===== config.mk =====
export PLATFORM = ihp-sg13g2
export DESIGN_NAME = fetch_sequencer_flat
export DESIGN_NICKNAME = d
export VERILOG_FILES = /design/src/rtl/cpu_pkg.sv /design/src/rtl/fetch_sequencer_if.sv /design/src/rtl/fetch_sequencer_next_pc_mux.sv /design/src/rtl/fetch_sequencer.sv /design/src/flat_wrapper.sv
export SDC_FILE = /design/constraint.sdc
export NUM_CORES = 1
export LEC_CHECK = 0
export BUFFER_PORTS_ARGS = -buffer_cell sg13g2_buf_2
export CORE_ASPECT_RATIO = 0.5
export CORE_MARGIN = 22
export CORE_UTILIZATION = 45
export CTS_CLUSTER_DIAMETER = 100
export DETAILED_ROUTE_END_ITERATION = 16
export GPL_ROUTABILITY_DRIVEN = 0
export HOLD_SLACK_MARGIN = 0.02
export PLACE_DENSITY_LB_ADDON = 0.08
export SETUP_SLACK_MARGIN = 0.3
export SYNTH_ARGS = -nofsm -noshare
export SYNTH_HDL_FRONTEND = slang
export SYNTH_HIERARCHICAL = 1
export SYNTH_SLANG_ARGS = --single-unit

===== constraint.sdc =====
create_clock -name clk -period 3 [get_ports clk]
set_input_delay 0 -clock clk [delete_from_list [all_inputs] [get_ports clk]]
set_output_delay 0 -clock clk [all_outputs]
set_load 0.02 [all_outputs]

===== src/rtl/cpu_pkg.sv =====
// Shared CPU constants: fetch-sequencer state encoding and IF-block defaults.
package cpu_pkg;

   // Sizes shared with the IF block
   localparam int unsigned WIDTH_B_DEF   = 32;
   localparam int unsigned ADDR_B_DEF    = 10;
   localparam int unsigned DRAIN_CYC_DEF = 4;
   localparam logic [31:0] RESET_PC_DEF  = 32'h0000_0000;

   // run_cycles counter width
   localparam int unsigned RUN_CNT_W = 32;

   // Fetch sequencer states (plain constants so legacy tools can read them)
   localparam logic [2:0] ST_BOOT   = 3'd0;
   localparam logic [2:0] ST_RUN    = 3'd1;
   localparam logic [2:0] ST_DRAIN  = 3'd2;
   localparam logic [2:0] ST_HALTED = 3'd3;
   localparam logic [2:0] ST_STEP   = 3'd4;

endpackage


===== src/rtl/fetch_sequencer_if.sv =====
// Fetch-control bundle between the sequencer and hazard/ID/EX/debug/IF logic.
interface fetch_sequencer_if #(
   parameter int unsigned width_B = 32
);
   logic [width_B-1:0] pc_current;
   logic               stall;
   logic               jump;
   logic [width_B-1:0] jump_target;
   logic               branch_taken;
   logic [width_B-1:0] branch_target;
   logic               halt_instr;
   logic               dbg_halt;
   logic               dbg_run;
   logic               dbg_step;
   logic [width_B-1:0] pc_next;
   logic               pc_write;
   logic               ifid_write;
   logic               flush_ifid;
   logic               flush_idex;
   logic               halted;
   logic [31:0]        run_cycles;

   // Sequencer side
   modport master (
      input  pc_current, stall, jump, jump_target, branch_taken, branch_target,
             halt_instr, dbg_halt, dbg_run, dbg_step,
      output pc_next, pc_write, ifid_write, flush_ifid, flush_idex, halted, run_cycles
   );

   // Surrounding pipeline / debugger side
   modport slave (
      output pc_current, stall, jump, jump_target, branch_taken, branch_target,
             halt_instr, dbg_halt, dbg_run, dbg_step,
      input  pc_next, pc_write, ifid_write, flush_ifid, flush_idex, halted, run_cycles
   );

endinterface


===== src/rtl/fetch_sequencer_next_pc_mux.sv =====
// Next-PC priority select for a running cycle: branch (EX) > jump (ID) > stall > sequential.
// Result is masked to the instruction-memory address range.
module next_pc_mux #(
   parameter int unsigned width_B = 32,
   parameter int unsigned Addr_B  = 10
)(
   input  logic [width_B-1:0] i_pc_current,
   input  logic               i_stall,
   input  logic               i_jump,
   input  logic [width_B-1:0] i_jump_target,
   input  logic               i_branch_taken,
   input  logic [width_B-1:0] i_branch_target,
   output logic [width_B-1:0] o_pc_next,
   output logic               o_pc_write,
   output logic               o_ifid_write,
   output logic               o_flush_ifid,
   output logic               o_flush_idex
);

   localparam logic [width_B-1:0] ADDR_MASK = width_B'((64'd1 << Addr_B) - 64'd1);

   logic [width_B-1:0] w_raw_pc;

   // EX branch is older than the ID jump, so it wins over jump and stall
   always_comb begin
      w_raw_pc     = i_pc_current + width_B'(1);
      o_pc_write   = 1'b1;
      o_ifid_write = 1'b1;
      o_flush_ifid = 1'b0;
      o_flush_idex = 1'b0;
      if (i_branch_taken) begin
         w_raw_pc     = i_branch_target;
         o_flush_ifid = 1'b1;
         o_flush_idex = 1'b1;
      end else if (i_jump) begin
         w_raw_pc     = i_jump_target;
         o_flush_ifid = 1'b1;
      end else if (i_stall) begin
         o_pc_write   = 1'b0;
         o_ifid_write = 1'b0;
      end
   end

   // Sequential wrap at the top of memory falls out of the mask
   assign o_pc_next = w_raw_pc & ADDR_MASK;

endmodule


===== src/rtl/fetch_sequencer.sv =====
// Instruction-fetch sequencer: boot, run, halt drain and debug run/step/halt control.
// All fetch-control outputs are combinational from state and inputs (0-cycle redirect).
module fetch_sequencer
   import cpu_pkg::*;
#(
   parameter int unsigned        width_B   = WIDTH_B_DEF,
   parameter int unsigned        Addr_B    = ADDR_B_DEF,
   parameter int unsigned        DRAIN_CYC = DRAIN_CYC_DEF,
   parameter logic [width_B-1:0] RESET_PC  = width_B'(RESET_PC_DEF)
)(
   input  logic              clk,
   input  logic              rst_n,
   fetch_sequencer_if.master io_bus
);

   localparam logic [width_B-1:0] ADDR_MASK  = width_B'((64'd1 << Addr_B) - 64'd1);
   localparam int unsigned        CNT_W      = (DRAIN_CYC < 2) ? 1 : $clog2(DRAIN_CYC + 1);
   localparam logic [CNT_W-1:0]   DRAIN_LOAD = CNT_W'(DRAIN_CYC);

   // Saturating increment for the run-cycle counter
   function automatic logic [RUN_CNT_W-1:0] sat_inc(input logic [RUN_CNT_W-1:0] v);
      return (&v) ? v : v + RUN_CNT_W'(1);
   endfunction

   logic [2:0]           r_state;
   logic [CNT_W-1:0]     r_cnt;
   logic [RUN_CNT_W-1:0] r_run_cycles;

   logic [2:0]           w_state_nxt;
   logic [CNT_W-1:0]     w_cnt_nxt;
   logic                 w_halt_req;

   logic [width_B-1:0]   w_mux_pc_next;
   logic                 w_mux_pc_write;
   logic                 w_mux_ifid_write;
   logic                 w_mux_flush_ifid;
   logic                 w_mux_flush_idex;

   logic [width_B-1:0]   w_pc_next;
   logic                 w_pc_write;
   logic                 w_ifid_write;
   logic                 w_flush_ifid;
   logic                 w_flush_idex;
   logic                 w_halted;

   next_pc_mux #(
      .width_B (width_B),
      .Addr_B  (Addr_B)
   ) u_next_pc_mux (
      .i_pc_current    (io_bus.pc_current),
      .i_stall         (io_bus.stall),
      .i_jump          (io_bus.jump),
      .i_jump_target   (io_bus.jump_target),
      .i_branch_taken  (io_bus.branch_taken),
      .i_branch_target (io_bus.branch_target),
      .o_pc_next       (w_mux_pc_next),
      .o_pc_write      (w_mux_pc_write),
      .o_ifid_write    (w_mux_ifid_write),
      .o_flush_ifid    (w_mux_flush_ifid),
      .o_flush_idex    (w_mux_flush_idex)
   );

   // A halt (opcode or debugger) only takes effect when the ID instruction is real and not squashed
   assign w_halt_req = (io_bus.halt_instr | io_bus.dbg_halt) & ~io_bus.stall & ~io_bus.branch_taken;

   // State decode: fetch-control outputs and next state/drain count
   always_comb begin
      w_pc_next    = io_bus.pc_current & ADDR_MASK;
      w_pc_write   = 1'b0;
      w_ifid_write = 1'b0;
      w_flush_ifid = 1'b0;
      w_flush_idex = 1'b0;
      w_halted     = 1'b0;
      w_state_nxt  = r_state;
      w_cnt_nxt    = r_cnt;
      case (r_state)
         ST_BOOT: begin
            w_pc_next    = RESET_PC & ADDR_MASK;
            w_pc_write   = 1'b1;
            w_ifid_write = 1'b1;
            w_flush_ifid = 1'b1;
            w_state_nxt  = io_bus.dbg_halt ? ST_HALTED : ST_RUN;
         end
         ST_RUN, ST_STEP: begin
            w_pc_next    = w_mux_pc_next;
            w_pc_write   = w_mux_pc_write;
            w_ifid_write = w_mux_ifid_write;
            w_flush_ifid = w_mux_flush_ifid;
            w_flush_idex = w_mux_flush_idex;
            if (w_halt_req) begin
               w_pc_write   = 1'b0;
               w_ifid_write = 1'b0;
               w_flush_ifid = 1'b1;
               w_state_nxt  = ST_DRAIN;
               w_cnt_nxt    = DRAIN_LOAD;
            end else if (r_state == ST_STEP) begin
               w_state_nxt  = ST_DRAIN;
               w_cnt_nxt    = DRAIN_LOAD;
            end
         end
         ST_DRAIN: begin
            w_flush_ifid = 1'b1;
            w_cnt_nxt    = r_cnt - CNT_W'(1);
            // Last drain cycle when the count is about to reach zero
            if (r_cnt <= CNT_W'(1)) begin
               w_cnt_nxt   = '0;
               w_state_nxt = ST_HALTED;
            end
         end
         ST_HALTED: begin
            w_halted     = 1'b1;
            w_flush_ifid = 1'b1;
            if (io_bus.dbg_step) begin
               w_state_nxt = ST_STEP;
            end else if (io_bus.dbg_run && !io_bus.dbg_halt) begin
               // Refetch the instruction the halt squashed, then run normally
               w_pc_write   = 1'b1;
               w_ifid_write = 1'b1;
               w_state_nxt  = ST_RUN;
            end
         end
         default: begin
            w_state_nxt = ST_BOOT;
            w_cnt_nxt   = '0;
         end
      endcase
   end

   // FSM state and drain counter
   always_ff @(posedge clk or negedge rst_n) begin
      if (!rst_n) begin
         r_state <= ST_BOOT;
         r_cnt   <= '0;
      end else begin
         r_state <= w_state_nxt;
         r_cnt   <= w_cnt_nxt;
      end
   end

   // Count cycles that actually advance the PC
   always_ff @(posedge clk or negedge rst_n) begin
      if (!rst_n) begin
         r_run_cycles <= '0;
      end else if (w_pc_write) begin
         r_run_cycles <= sat_inc(r_run_cycles);
      end
   end

   // Reset forces quiet outputs immediately, without waiting for a clock
   assign io_bus.pc_next    = rst_n ? w_pc_next : RESET_PC;
   assign io_bus.pc_write   = rst_n & w_pc_write;
   assign io_bus.ifid_write = rst_n & w_ifid_write;
   assign io_bus.flush_ifid = rst_n & w_flush_ifid;
   assign io_bus.flush_idex = rst_n & w_flush_idex;
   assign io_bus.halted     = rst_n & w_halted;
   assign io_bus.run_cycles = r_run_cycles;

endmodule


===== src/flat_wrapper.sv =====
// flat-port wrapper written by rule: the top's interface ports become plain ports
module fetch_sequencer_flat import cpu_pkg::*;
#(
   parameter int unsigned        width_B   = WIDTH_B_DEF,
   parameter int unsigned        Addr_B    = ADDR_B_DEF,
   parameter int unsigned        DRAIN_CYC = DRAIN_CYC_DEF,
   parameter logic [width_B-1:0] RESET_PC  = width_B'(RESET_PC_DEF)
)
  (clk, rst_n, io_bus_pc_current, io_bus_stall, io_bus_jump, io_bus_jump_target, io_bus_branch_taken, io_bus_branch_target, io_bus_halt_instr, io_bus_dbg_halt, io_bus_dbg_run, io_bus_dbg_step, io_bus_pc_next, io_bus_pc_write, io_bus_ifid_write, io_bus_flush_ifid, io_bus_flush_idex, io_bus_halted, io_bus_run_cycles);
  fetch_sequencer_if #(.width_B(width_B)) io_bus_i ();
  input  logic clk;
  input  logic rst_n;
  input wire logic [$bits(io_bus_i.pc_current)-1:0] io_bus_pc_current;
  input wire logic [$bits(io_bus_i.stall)-1:0] io_bus_stall;
  input wire logic [$bits(io_bus_i.jump)-1:0] io_bus_jump;
  input wire logic [$bits(io_bus_i.jump_target)-1:0] io_bus_jump_target;
  input wire logic [$bits(io_bus_i.branch_taken)-1:0] io_bus_branch_taken;
  input wire logic [$bits(io_bus_i.branch_target)-1:0] io_bus_branch_target;
  input wire logic [$bits(io_bus_i.halt_instr)-1:0] io_bus_halt_instr;
  input wire logic [$bits(io_bus_i.dbg_halt)-1:0] io_bus_dbg_halt;
  input wire logic [$bits(io_bus_i.dbg_run)-1:0] io_bus_dbg_run;
  input wire logic [$bits(io_bus_i.dbg_step)-1:0] io_bus_dbg_step;
  output wire logic [$bits(io_bus_i.pc_next)-1:0] io_bus_pc_next;
  output wire logic [$bits(io_bus_i.pc_write)-1:0] io_bus_pc_write;
  output wire logic [$bits(io_bus_i.ifid_write)-1:0] io_bus_ifid_write;
  output wire logic [$bits(io_bus_i.flush_ifid)-1:0] io_bus_flush_ifid;
  output wire logic [$bits(io_bus_i.flush_idex)-1:0] io_bus_flush_idex;
  output wire logic [$bits(io_bus_i.halted)-1:0] io_bus_halted;
  output wire logic [$bits(io_bus_i.run_cycles)-1:0] io_bus_run_cycles;
  assign io_bus_i.pc_current = io_bus_pc_current;
  assign io_bus_i.stall = io_bus_stall;
  assign io_bus_i.jump = io_bus_jump;
  assign io_bus_i.jump_target = io_bus_jump_target;
  assign io_bus_i.branch_taken = io_bus_branch_taken;
  assign io_bus_i.branch_target = io_bus_branch_target;
  assign io_bus_i.halt_instr = io_bus_halt_instr;
  assign io_bus_i.dbg_halt = io_bus_dbg_halt;
  assign io_bus_i.dbg_run = io_bus_dbg_run;
  assign io_bus_i.dbg_step = io_bus_dbg_step;
  assign io_bus_pc_next = io_bus_i.pc_next;
  assign io_bus_pc_write = io_bus_i.pc_write;
  assign io_bus_ifid_write = io_bus_i.ifid_write;
  assign io_bus_flush_ifid = io_bus_i.flush_ifid;
  assign io_bus_flush_idex = io_bus_i.flush_idex;
  assign io_bus_halted = io_bus_i.halted;
  assign io_bus_run_cycles = io_bus_i.run_cycles;
  fetch_sequencer #(.width_B(width_B), .Addr_B(Addr_B), .DRAIN_CYC(DRAIN_CYC), .RESET_PC(RESET_PC)) u_core (.clk(clk), .rst_n(rst_n), .io_bus(io_bus_i));
endmodule

==> results of run 1 <==
-- through the flow --
stage	area, um^2	instances	hold WS (ns)	setup slack [ns]	utilization
2_1_floorplan	5216	373	0.09553	1.725	-
3_3_place_gp	5804	443	0.1896	1.128	0.5396
3_5_place_dp	5804	443	0.1988	1.086	0.5396
4_1_cts	6044	455	0.06063	1.074	0.5619
5_1_grt	6044	455	0.06428	0.9017	0.5619
6_report	6044	455	0.06270	1.123	0.5619
-- cells in the final DEF, fill, tap and decap left out --
cell type	count
buf_2	85
dfrbpq_1	38
inv_1	32
and2_1	24
xor2_1	24
buf_1	24
nor2_1	23
nand2_1	23
tielo	22
nor3_1	19
o21ai_1	16
a22oi_1	14
a21oi_1	12
nand4_1	11
nand3_1	10
buf_8	9
xnor2_1	8
a221oi_1	7
nor4_2	7
nor3_2	7
mux2_1	7
nand2b_1	5
and4_1	5
nor2b_1	4
or2_1	3
and3_1	3
a21o_1	3
or3_1	3
nor4_1	2
or4_1	2
dlygate4sd3_1	1
nand2b_2	1
nand3b_1	1
-- where the power goes --
group / switching (mW) / internal (mW)
clock: 0.132 / 0.222
sequential: 0.103 / 0.866
combinational: 0.475 / 0.295
total: 0.709 / 1.38
-- sequential cells by signal, summed over array words and instances, names as in the netlist --
signal / flops
u_core/io_bus.run_cycles: 32
u_core/r_cnt: 3
u_core/r_state: 3
-- worst min-delay path, cell delays in order --
cell	delay [ns]
buf_2	0.07
nor3_1	0.04
a221oi_1	0.05
-- per-layer routing --
layer	global-route usage	up-vias
Metal3	0.1143	42
Metal1	-	1400
Metal2	0.1485	1170
Metal5	0	-
Metal4	0	0
-- final cells by class --
class,instances,area [um^2]
clock inverters,2,10.89
inverters,30,163.3
fillers,602,4712
multi-input cells,244,2674
tie cells,22,159.7
clock buffers,9,212.3
flip-flops and latches,38,1862
repair buffers,110,961.6
-- repair_timing --
| action | 4_1_cts | 5_1_grt |
|---|---|---|
| hold endpoints to repair | 1 | 0 |
| endpoints found under the setup margin | 0 | 0 |
| hold buffers | 1 | 0 |
-- cells by family (layout without fill, tap and decap cells) --
family | after synthesis | after routing | synth area share
AOI/OAI and AO/OA | 52 | 52 | 0.1078
xor gates and xnor gates | 32 | 32 | 0.09173
buffers and inverters | 69 | 151 | 0.1028
DFF | 38 | 38 | 0.3676
muxes | 7 | 7 | 0.02508
other | 1 | 22 | 0.001433
and+or+nand+nor | 153 | 153 | 0.3035
-- final timing paths --
path	slack, ns	from	to
worst min-delay path	0.06	io_bus_dbg_halt	u_core/r_state[1]$_DFFE_PN0P_
max in group asynchronous	2.41	rst_n	u_core/io_bus.run_cycles[29]$_DFFE_PN0P_
worst min register to register	0.29	u_core/io_bus.run_cycles[15]$_DFFE_PN0P_	u_core/io_bus.run_cycles[15]$_DFFE_PN0P_
min in group asynchronous	0.07	rst_n	u_core/r_state[0]$_DFFE_PN0P_
worst max register to register	1.12	u_core/r_state[2]$_DFFE_PN0P_	u_core/io_bus.run_cycles[6]$_DFFE_PN0P_
worst max-delay path	1.12	u_core/r_state[2]$_DFFE_PN0P_	u_core/io_bus.run_cycles[6]$_DFFE_PN0P_
==> results_dict.tcl, run 1 <==
set metrics [dict create \
    outcome "finished, final reports clean" \
    hold_depth 3 \
    grt_pass1_vias 2695 \
    ys_top_cells_by_count "dfrbpq_1, buf_1, inv_1" \
    rsz0062_at_grt "false" \
    clockBufferDepth 2 \
    min_period_ns 1.877 \
    worst_r2r_path_depth 8 \
    slew_headroom 0.7558 \
    grt_start_max_net_pins 9 \
    route.metal4.wl_um 148 \
    hpwlAfterDp_um 9390 \
    synth_cell_types 33 \
    yosys_warnings 5 \
    power_density_nw_per_um2 346.2 \
    track_usage 0.06480 \
    finalCritPeriodShare 0.6258 \
    cts_buffers 9 \
    hold_viol 0 \
    cts_tree "done" \
    cts.htree.levels 3 \
    crit_type "reg2reg" \
    ir_drop_uv 3756 \
    p_total_mw 2.092 \
    drt-wirelength-per-cell_um 24.67 \
    cts_sinks 38 \
    grt_first_pass_wirelength_um 17250 \
    rows 19 \
    arrival_ns 1.92 \
    critPathBufInv 3 \
    worst_setup_path_end_kind "register" \
    synth-main-ff-cell "dfrbpq_1" \
    ys_ff_latch 38 \
    yosysSeqAreaShare 0.3676 \
    crit_family "compound AO/OA/AOI/OAI gates" \
    slew_violations 0 \
    area_growth_pct 19.35 \
    holdCritPathClass "in2reg" \
    fmax_mhz 532.7 \
    synth_top_cell_by_area "dfrbpq_1" \
    ant_nets 0 \
    crit_chain "buf_1 > nand2b_1 > a221oi_1 > a221oi_1 > buf_1 > buf_1 > nor3_1 > xor2_1" \
    cts-root-buf "buf_8" \
    nets 560 \
    die_w_um 194.0 \
    syn_avg_cell_area_um2 14.39 \
    routed.top_layer "Metal4" \
    path_depth 8 \
    synth_cells 352 \
    taps 0 \
    start_util 0.4708 \
    slowest_stage "a221oi_1" \
    core-area_um2 10760 \
    drt_pass1_iterations 4 \
    cpPeakStageDelay_ns 0.52 \
    post-synth-top-count-cell "dfrbpq_1" \
    crit_fanout 8 \
    die_h_um 119.0 \
    insertion_delay_ns 0.17 \
    clk_pin_slew_ns 0.03 \
    yosysTopAreaCellShare 0.3676 \
    setup_tns_ns 0 \
    cp-start-kind "register" \
    grt.overflow.total 0 \
    clock_skew_ns 0.002116 \
    drive_above_1_share 0.2396 \
    syn-cell-area_um2 5064 \
    wirelength_um 11230 \
    setup_viol 0 \
    drc_errors 0 \
    wl_metal3_um 5524 \
    drv_cap 0 \
    synth_area_leaders "dfrbpq_1, xor2_1, buf_1" \
    num_antenna_cells 0 \
    cts_resized 0 \
    avgViaCountPerCell 5.741 \
    ios 174 \
    power.leakage_nw 328.5 \
    cts_setup_buffers 0 \
    drv_fanout 0 \
    wl_metal2_um 5553 \
    drt_iter0_markers 152 \
    crit_path_frequent_cell "buf_1" \
    antenna_found_initial 0 \
    port_buffers 85 \
    critPathRequiredTime_ns 3.04 \
    die-area_um2 23090 \
    vias 2612 \
    tightest_slew_ns 0.6123 \
]
(Power assumes the default switching activity.)
==> run 2, diff against run 1 <==
--- a/config.mk
+++ b/config.mk
@@ -8,7 +8,7 @@
 export BUFFER_PORTS_ARGS = -buffer_cell sg13g2_buf_2
 export CORE_ASPECT_RATIO = 0.5
 export CORE_MARGIN = 22
-export CORE_UTILIZATION = 45
+export CORE_UTILIZATION = 43
 export CTS_CLUSTER_DIAMETER = 100
 export DETAILED_ROUTE_END_ITERATION = 16
 export GPL_ROUTABILITY_DRIVEN = 0
==> constraint.sdc (replaced) <==
create_clock -name clk -period 1.7 [get_ports clk]
set_input_delay 0 -clock clk [delete_from_list [all_inputs] [get_ports clk]]
set_output_delay 0 -clock clk [all_outputs]
set_load 0.02 [all_outputs]
==> run 2 against run 1 <==
  * Worst setup slack got worse by 0.87 ns
  * Largest power group unchanged
  * Via count rose by 3.6%
  * Highest routed layer unchanged
  * Worst hold slack got worse by 0.012 ns
==> results_dict.tcl, run 2 (synthesized netlist as in run 1, its figures left out) <==
set metrics [dict create \
    power_density_nw_per_um2 623.2 \
    hpwlAfterDp_um 9236 \
    crit_family "buffers and inverters" \
    core-area_um2 11580 \
    wl_metal2_um 6046 \
    hold_start "io_bus_dbg_halt" \
    drive_above_1_share 0.2662 \
    fin_util 0.5442 \
    finalCritPeriodShare 0.8527 \
    vias 2707 \
    final_cell_mix "buf_2, dfrbpq_1, buf_1" \
    ir_drop_uv 8700 \
    slowest_stage "a221oi_1" \
    rrSetupSlack_ns 0.34 \
    cp-start-kind "register" \
    ant_nets 0 \
    min_period_ns 1.450 \
    cts_sinks 38 \
    route.metal4.wl_um 212 \
    die-area_um2 23840 \
    whs_endpoint "u_core/r_state[1]$_DFFE_PN0P_" \
    clock_skew_ns 0.003910 \
    largest_register_ffs 32 \
    hold_depth 3 \
    placed_area_um2 5846 \
    track_usage 0.06463 \
    cts_tree "done" \
    num_antenna_cells 0 \
    rsz0062_at_grt "true" \
    taps 0 \
    grt_first_pass_wirelength_um 17650 \
    crit_chain "nand2b_2 > a221oi_1 > buf_1 > buf_1 > buf_1 > buf_1 > buf_1 > buf_1 > buf_1 > a221oi_1 > nor2_1 > buf_2" \
    crit_fanout 4 \
    fin_area_um2 6300 \
    insertion_delay_ns 0.17 \
    mostFrequentLayoutCell "buf_2" \
    tightest_slew_ns 0.2575 \
    rows 20 \
    drv_cap 0 \
    grt.overflow.total 0 \
    crit_path_frequent_cell "buf_1" \
    area_growth_pct 24.40 \
    power.leakage_nw 356.9 \
    cts.htree.levels 3 \
    wirelength_um 11710 \
    cpPeakStageDelay_ns 0.21 \
    setup_viol 0 \
    worst_r2r_path_depth 7 \
    crit_type "reg2out" \
    clk_pin_slew_ns 0.03 \
    hold_viol 0 \
    avgViaCountPerCell 5.675 \
    wl_metal3_um 5447 \
    port_buffers 85 \
    slew_headroom 0.8973 \
    setup_tns_ns 0 \
    clockBufferDepth 2 \
    grt_start_max_net_pins 9 \
    die_h_um 120.7 \
    cts-root-buf "buf_8" \
    critPathBufInv 8 \
    multi_input_area_um2 2703 \
    drt-wirelength-per-cell_um 24.54 \
    worst_setup_path_end_kind "output port" \
    die_w_um 197.5 \
    slew_violations 0 \
    nets 582 \
    outcome "finished, final reports clean" \
    fmax_mhz 689.9 \
    drt_pass1_iterations 4 \
    drc_errors 0 \
    grt_pass1_vias 2790 \
    start_util 0.4375 \
    arrival_ns 1.45 \
    ff_latch_area_um2 1865 \
    fin_cells 477 \
    dp.cells 446 \
    rr_endpoint "u_core/io_bus.run_cycles[30]$_DFFE_PN0P_" \
    timing.rr.start "u_core/r_state[0]$_DFFE_PN0P_" \
    antenna_found_initial 0 \
    critPathRequiredTime_ns 1.70 \
    drt_iter0_markers 106 \
    drv_fanout 0 \
    holdCritPathClass "in2reg" \
    n_fill_cell 691 \
    cts_buffers 9 \
    ios 174 \
]
run 2: cell count changes in the layout (fill, tap and decap cells not counted), sizes merged:
cell,previous run,this run
buf,118,140
run 2: worst max-delay path by stage:
stage | from | to | slack, ns | cells past startpoint
after detailed placement | u_core/io_bus.run_cycles[26]$_DFFE_PN0P_ | u_core/io_bus.run_cycles[8]$_DFFE_PN0P_ | 0.25 | 6
final | u_core/r_state[0]$_DFFE_PN0P_ | io_bus_ifid_write | 0.25 | 12
after floorplan | u_core/io_bus.run_cycles[13]$_DFFE_PN0P_ | u_core/io_bus.run_cycles[30]$_DFFE_PN0P_ | 0.42 | 5
after CTS | u_core/r_state[0]$_DFFE_PN0P_ | io_bus_ifid_write | 0.31 | 12
after global placement | u_core/io_bus.run_cycles[24]$_DFFE_PN0P_ | u_core/io_bus.run_cycles[8]$_DFFE_PN0P_ | 0.29 | 6
after global routing | u_core/r_state[0]$_DFFE_PN0P_ | io_bus_ifid_write | 0.14 | 12
run 2: metrics by stage:
step	power [mW]	worst slack, ns	hold WS [ns]
final	3.926	0.2504	0.05119
after global routing	4.131	0.1425	0.05093
after floorplan	2.706	0.4247	0.09553
after global placement	3.096	0.2927	0.1882
after detailed placement	3.125	0.2530	0.1913
after CTS	3.811	0.3068	0.04493
run 2: cell type report:
type,instances,share of cell area
clock buffer,9,0.03370
clock inverter,2,0.001728
inverter,30,0.02592
multi-input combinational,244,0.4291
sequential,38,0.2961
tie,22,0.02535
timing repair buffer,132,0.1881
run 2: tightest hold or removal path: stages:
cell and delay, ns:
buf_2 0.06, nor3_1 0.04, a221oi_1 0.05
run 2: power by group:
part           internal (mW)  switching, mW
sequential              1.53          0.188
clock                  0.391          0.238
combinational          0.670          0.907
run 2: what timing repair did:
| item | CTS | global route |
|---|---|---|
| hold buffers | 1 | 0 |
| pin swaps | 5 | 8 |
| endpoints found under the setup margin | 15 | 38 |
| endpoints found under the hold margin | 1 | 0 |
| resized for setup | 2 | 15 |
| setup buffers | 10 | 9 |
run 2: per-layer routing:
metal | vias to the layer above | global-route usage | share of wire
Metal1 | 1450 | - | -
Metal3 | 58 | 0.1090 | 0.47
Metal2 | 1199 | 0.1539 | 0.52
Metal5 | - | 0 | 0
Metal4 | 0 | 0.001564 | 0.018
==> run 3, diff against run 2 <==
--- a/config.mk
+++ b/config.mk
@@ -6,9 +6,11 @@
 export NUM_CORES = 1
 export LEC_CHECK = 0
 export BUFFER_PORTS_ARGS = -buffer_cell sg13g2_buf_2
+export CELL_PAD_IN_SITES_DETAIL_PLACEMENT = 1
+export CELL_PAD_IN_SITES_GLOBAL_PLACEMENT = 2
 export CORE_ASPECT_RATIO = 0.5
 export CORE_MARGIN = 22
-export CORE_UTILIZATION = 43
+export CORE_UTILIZATION = 24
 export CTS_CLUSTER_DIAMETER = 100
 export DETAILED_ROUTE_END_ITERATION = 16
 export GPL_ROUTABILITY_DRIVEN = 0
==> run 3 against run 2 <==
  * Clock skew is 0.0012 ns lower
  * Die area increased by 53%
  * Sequential power barely moved
  * Register-to-register slack got worse by 0.05 ns
  * Global-route usage down 1.4 points
  * Clock power up 2%
  * Worst setup slack improved by 0.041 ns
  * Total power up 8.6%
  * Utilization is 22 points lower
  * Critical endpoint unchanged
  * Largest cell class unchanged
==> results_dict.tcl, run 3 (synthesized netlist as in run 1, its figures left out) <==
set metrics [dict create \
    outcome "finished, final reports clean" \
    taps 0 \
    drc_errors 0 \
    grt.overflow.total 0 \
    setup_viol 0 \
    area_growth_pct 29.92 \
    critPathRequiredTime_ns 1.70 \
    fin_area_um2 6579 \
    cp-endpoint "io_bus_ifid_write" \
    cts_tree "done" \
    dp.cells 447 \
    drive_above_1_share 0.2925 \
    finalCritPeriodShare 0.8283 \
    min_period_ns 1.408 \
    wirelength_um 14120 \
    hpwlAfterDp_um 11490 \
    cts.htree.levels 3 \
    use_metal2 0.1259 \
    cp-start-kind "register" \
    rows 26 \
    mostFrequentLayoutCell "buf_2" \
    slew_violations 0 \
    track_usage 0.05064 \
    ant_nets 0 \
    final_cell_mix "buf_2, buf_1, dfrbpq_1" \
    timing.rr.start "u_core/r_state[0]$_DFFE_PN0P_" \
    port_buffers 85 \
    cts_sinks 38 \
    rrSetupSlack_ns 0.29 \
    drt-wirelength-per-cell_um 29.30 \
    rsz0062_at_grt "true" \
    power_density_nw_per_um2 647.8 \
    die_h_um 146.7 \
    setup_tns_ns 0 \
    cts-root-buf "buf_8" \
    holdCritPathClass "in2async" \
    die_w_um 249.4 \
    vias 2689 \
    drv_fanout 0 \
    grt_pass1_vias 2956 \
    start_util 0.2514 \
    drv_cap 0 \
    cts_buffers 9 \
    die-area_um2 36590 \
    power.leakage_nw 837.4 \
    ir_drop_uv 8630 \
    busiest_layer "Metal2" \
    n_fill_cell 1503 \
    antenna_found_initial 0 \
    grt_start_max_net_pins 9 \
    clockBufferDepth 2 \
    rr_endpoint "u_core/io_bus.run_cycles[13]$_DFFE_PN0P_" \
    worst_r2r_path_depth 8 \
    largest_register_ffs 32 \
    nets 587 \
    crit_fanout 5 \
    fin_cells 482 \
    arrival_ns 1.41 \
    num_antenna_cells 0 \
    insertion_delay_ns 0.17 \
    slew_headroom 0.9037 \
    tightest_slew_ns 0.2415 \
    clk_pin_slew_ns 0.03 \
    use_metal4 0 \
    grt_first_pass_wirelength_um 21140 \
    core-area_um2 20140 \
    worst_setup_path_end_kind "output port" \
    crit_type "reg2out" \
    hold_viol 0 \
    drt_iter0_markers 96 \
    avgViaCountPerCell 5.579 \
    ios 174 \
    crit_start "u_core/r_state[0]$_DFFE_PN0P_" \
    clock_skew_ns 0.002708 \
    fmax_mhz 710.2 \
    grt_util_metal3 0.08157 \
    drt_pass1_iterations 4 \
    placed_area_um2 5841 \
]
-- run 3: cell count changes in the layout (fill, tap and decap cells not counted), sizes merged --
cell  delta
buf      +5
-- run 3: area by class of cell --
cell class              count  area [um^2]  share of cell area
multi-input cells         244         2796              0.4250
tie cells                  22        159.7             0.02427
clock buffers               9        212.3             0.03227
clock inverters             2        10.89            0.001655
repair buffers            137         1372              0.2085
flip-flops and latches     38         1865              0.2835
inverters                  30        163.3             0.02482
-- run 3: worst min-delay path by stage --
stage                     from                                        to  slack [ns]  depth (start not counted)
2_1_floorplan            rst_n   u_core/io_bus.run_cycles[0]$_DFFE_PN0P_         0.1                          0
6_report                 rst_n  u_core/io_bus.run_cycles[31]$_DFFE_PN0P_        0.04                          1
5_1_grt                  rst_n  u_core/io_bus.run_cycles[31]$_DFFE_PN0P_        0.04                          1
3_3_place_gp   io_bus_dbg_step             u_core/r_state[2]$_DFFE_PN0P_        0.19                          2
4_1_cts                  rst_n  u_core/io_bus.run_cycles[31]$_DFFE_PN0P_        0.03                          1
3_5_place_dp   io_bus_dbg_step             u_core/r_state[2]$_DFFE_PN0P_        0.19                          2
-- run 3: critical path, cell delays in order, from the launching register on --
cell and delay [ns]:
dfrbpq_2 0.20, nand2b_2 0.12, a221oi_1 0.22, buf_1 0.12
buf_1 0.07, buf_1 0.06, buf_1 0.07, buf_1 0.06
buf_1 0.06, a221oi_1 0.07, nor2_1 0.07, buf_2 0.11
-- run 3: what timing repair did --
| action | CTS | global route |
|---|---|---|
| hold buffers | 1 | 0 |
| setup buffers | 11 | 12 |
| setup endpoints to repair | 31 | 40 |
| gates resized for setup | 6 | 37 |
| endpoints found under the hold margin | 1 | 0 |
| pin swaps | 5 | 24 |
-- run 3: metrics by stage --
stage                 util  hold WS [ns]  setup WS [ns]  power, mW
CTS                 0.3072       0.03009         0.2897      3.880
floorplan                -       0.09553         0.4247      2.706
global route        0.3266       0.03627         0.1682      4.501
finish              0.3266       0.03618         0.2919      4.262
detailed placement  0.2899        0.1924         0.2213      3.160
global placement    0.2899        0.1928         0.2331      3.124
-- run 3: where the power goes --
part           internal (mW)  total, mW  switching (mW)
Combinational          0.911       1.90           0.991
Clock                  0.392      0.642           0.249
Sequential              1.53       1.72           0.188
Total                   2.83       4.26            1.43
-- run 3: per-layer routing --
metal / routed length, um / part of all wire
Metal5: 0 / 0
Metal4: 53 / 0.0038
Metal3: 6084 / 0.43
Metal2: 7983 / 0.57
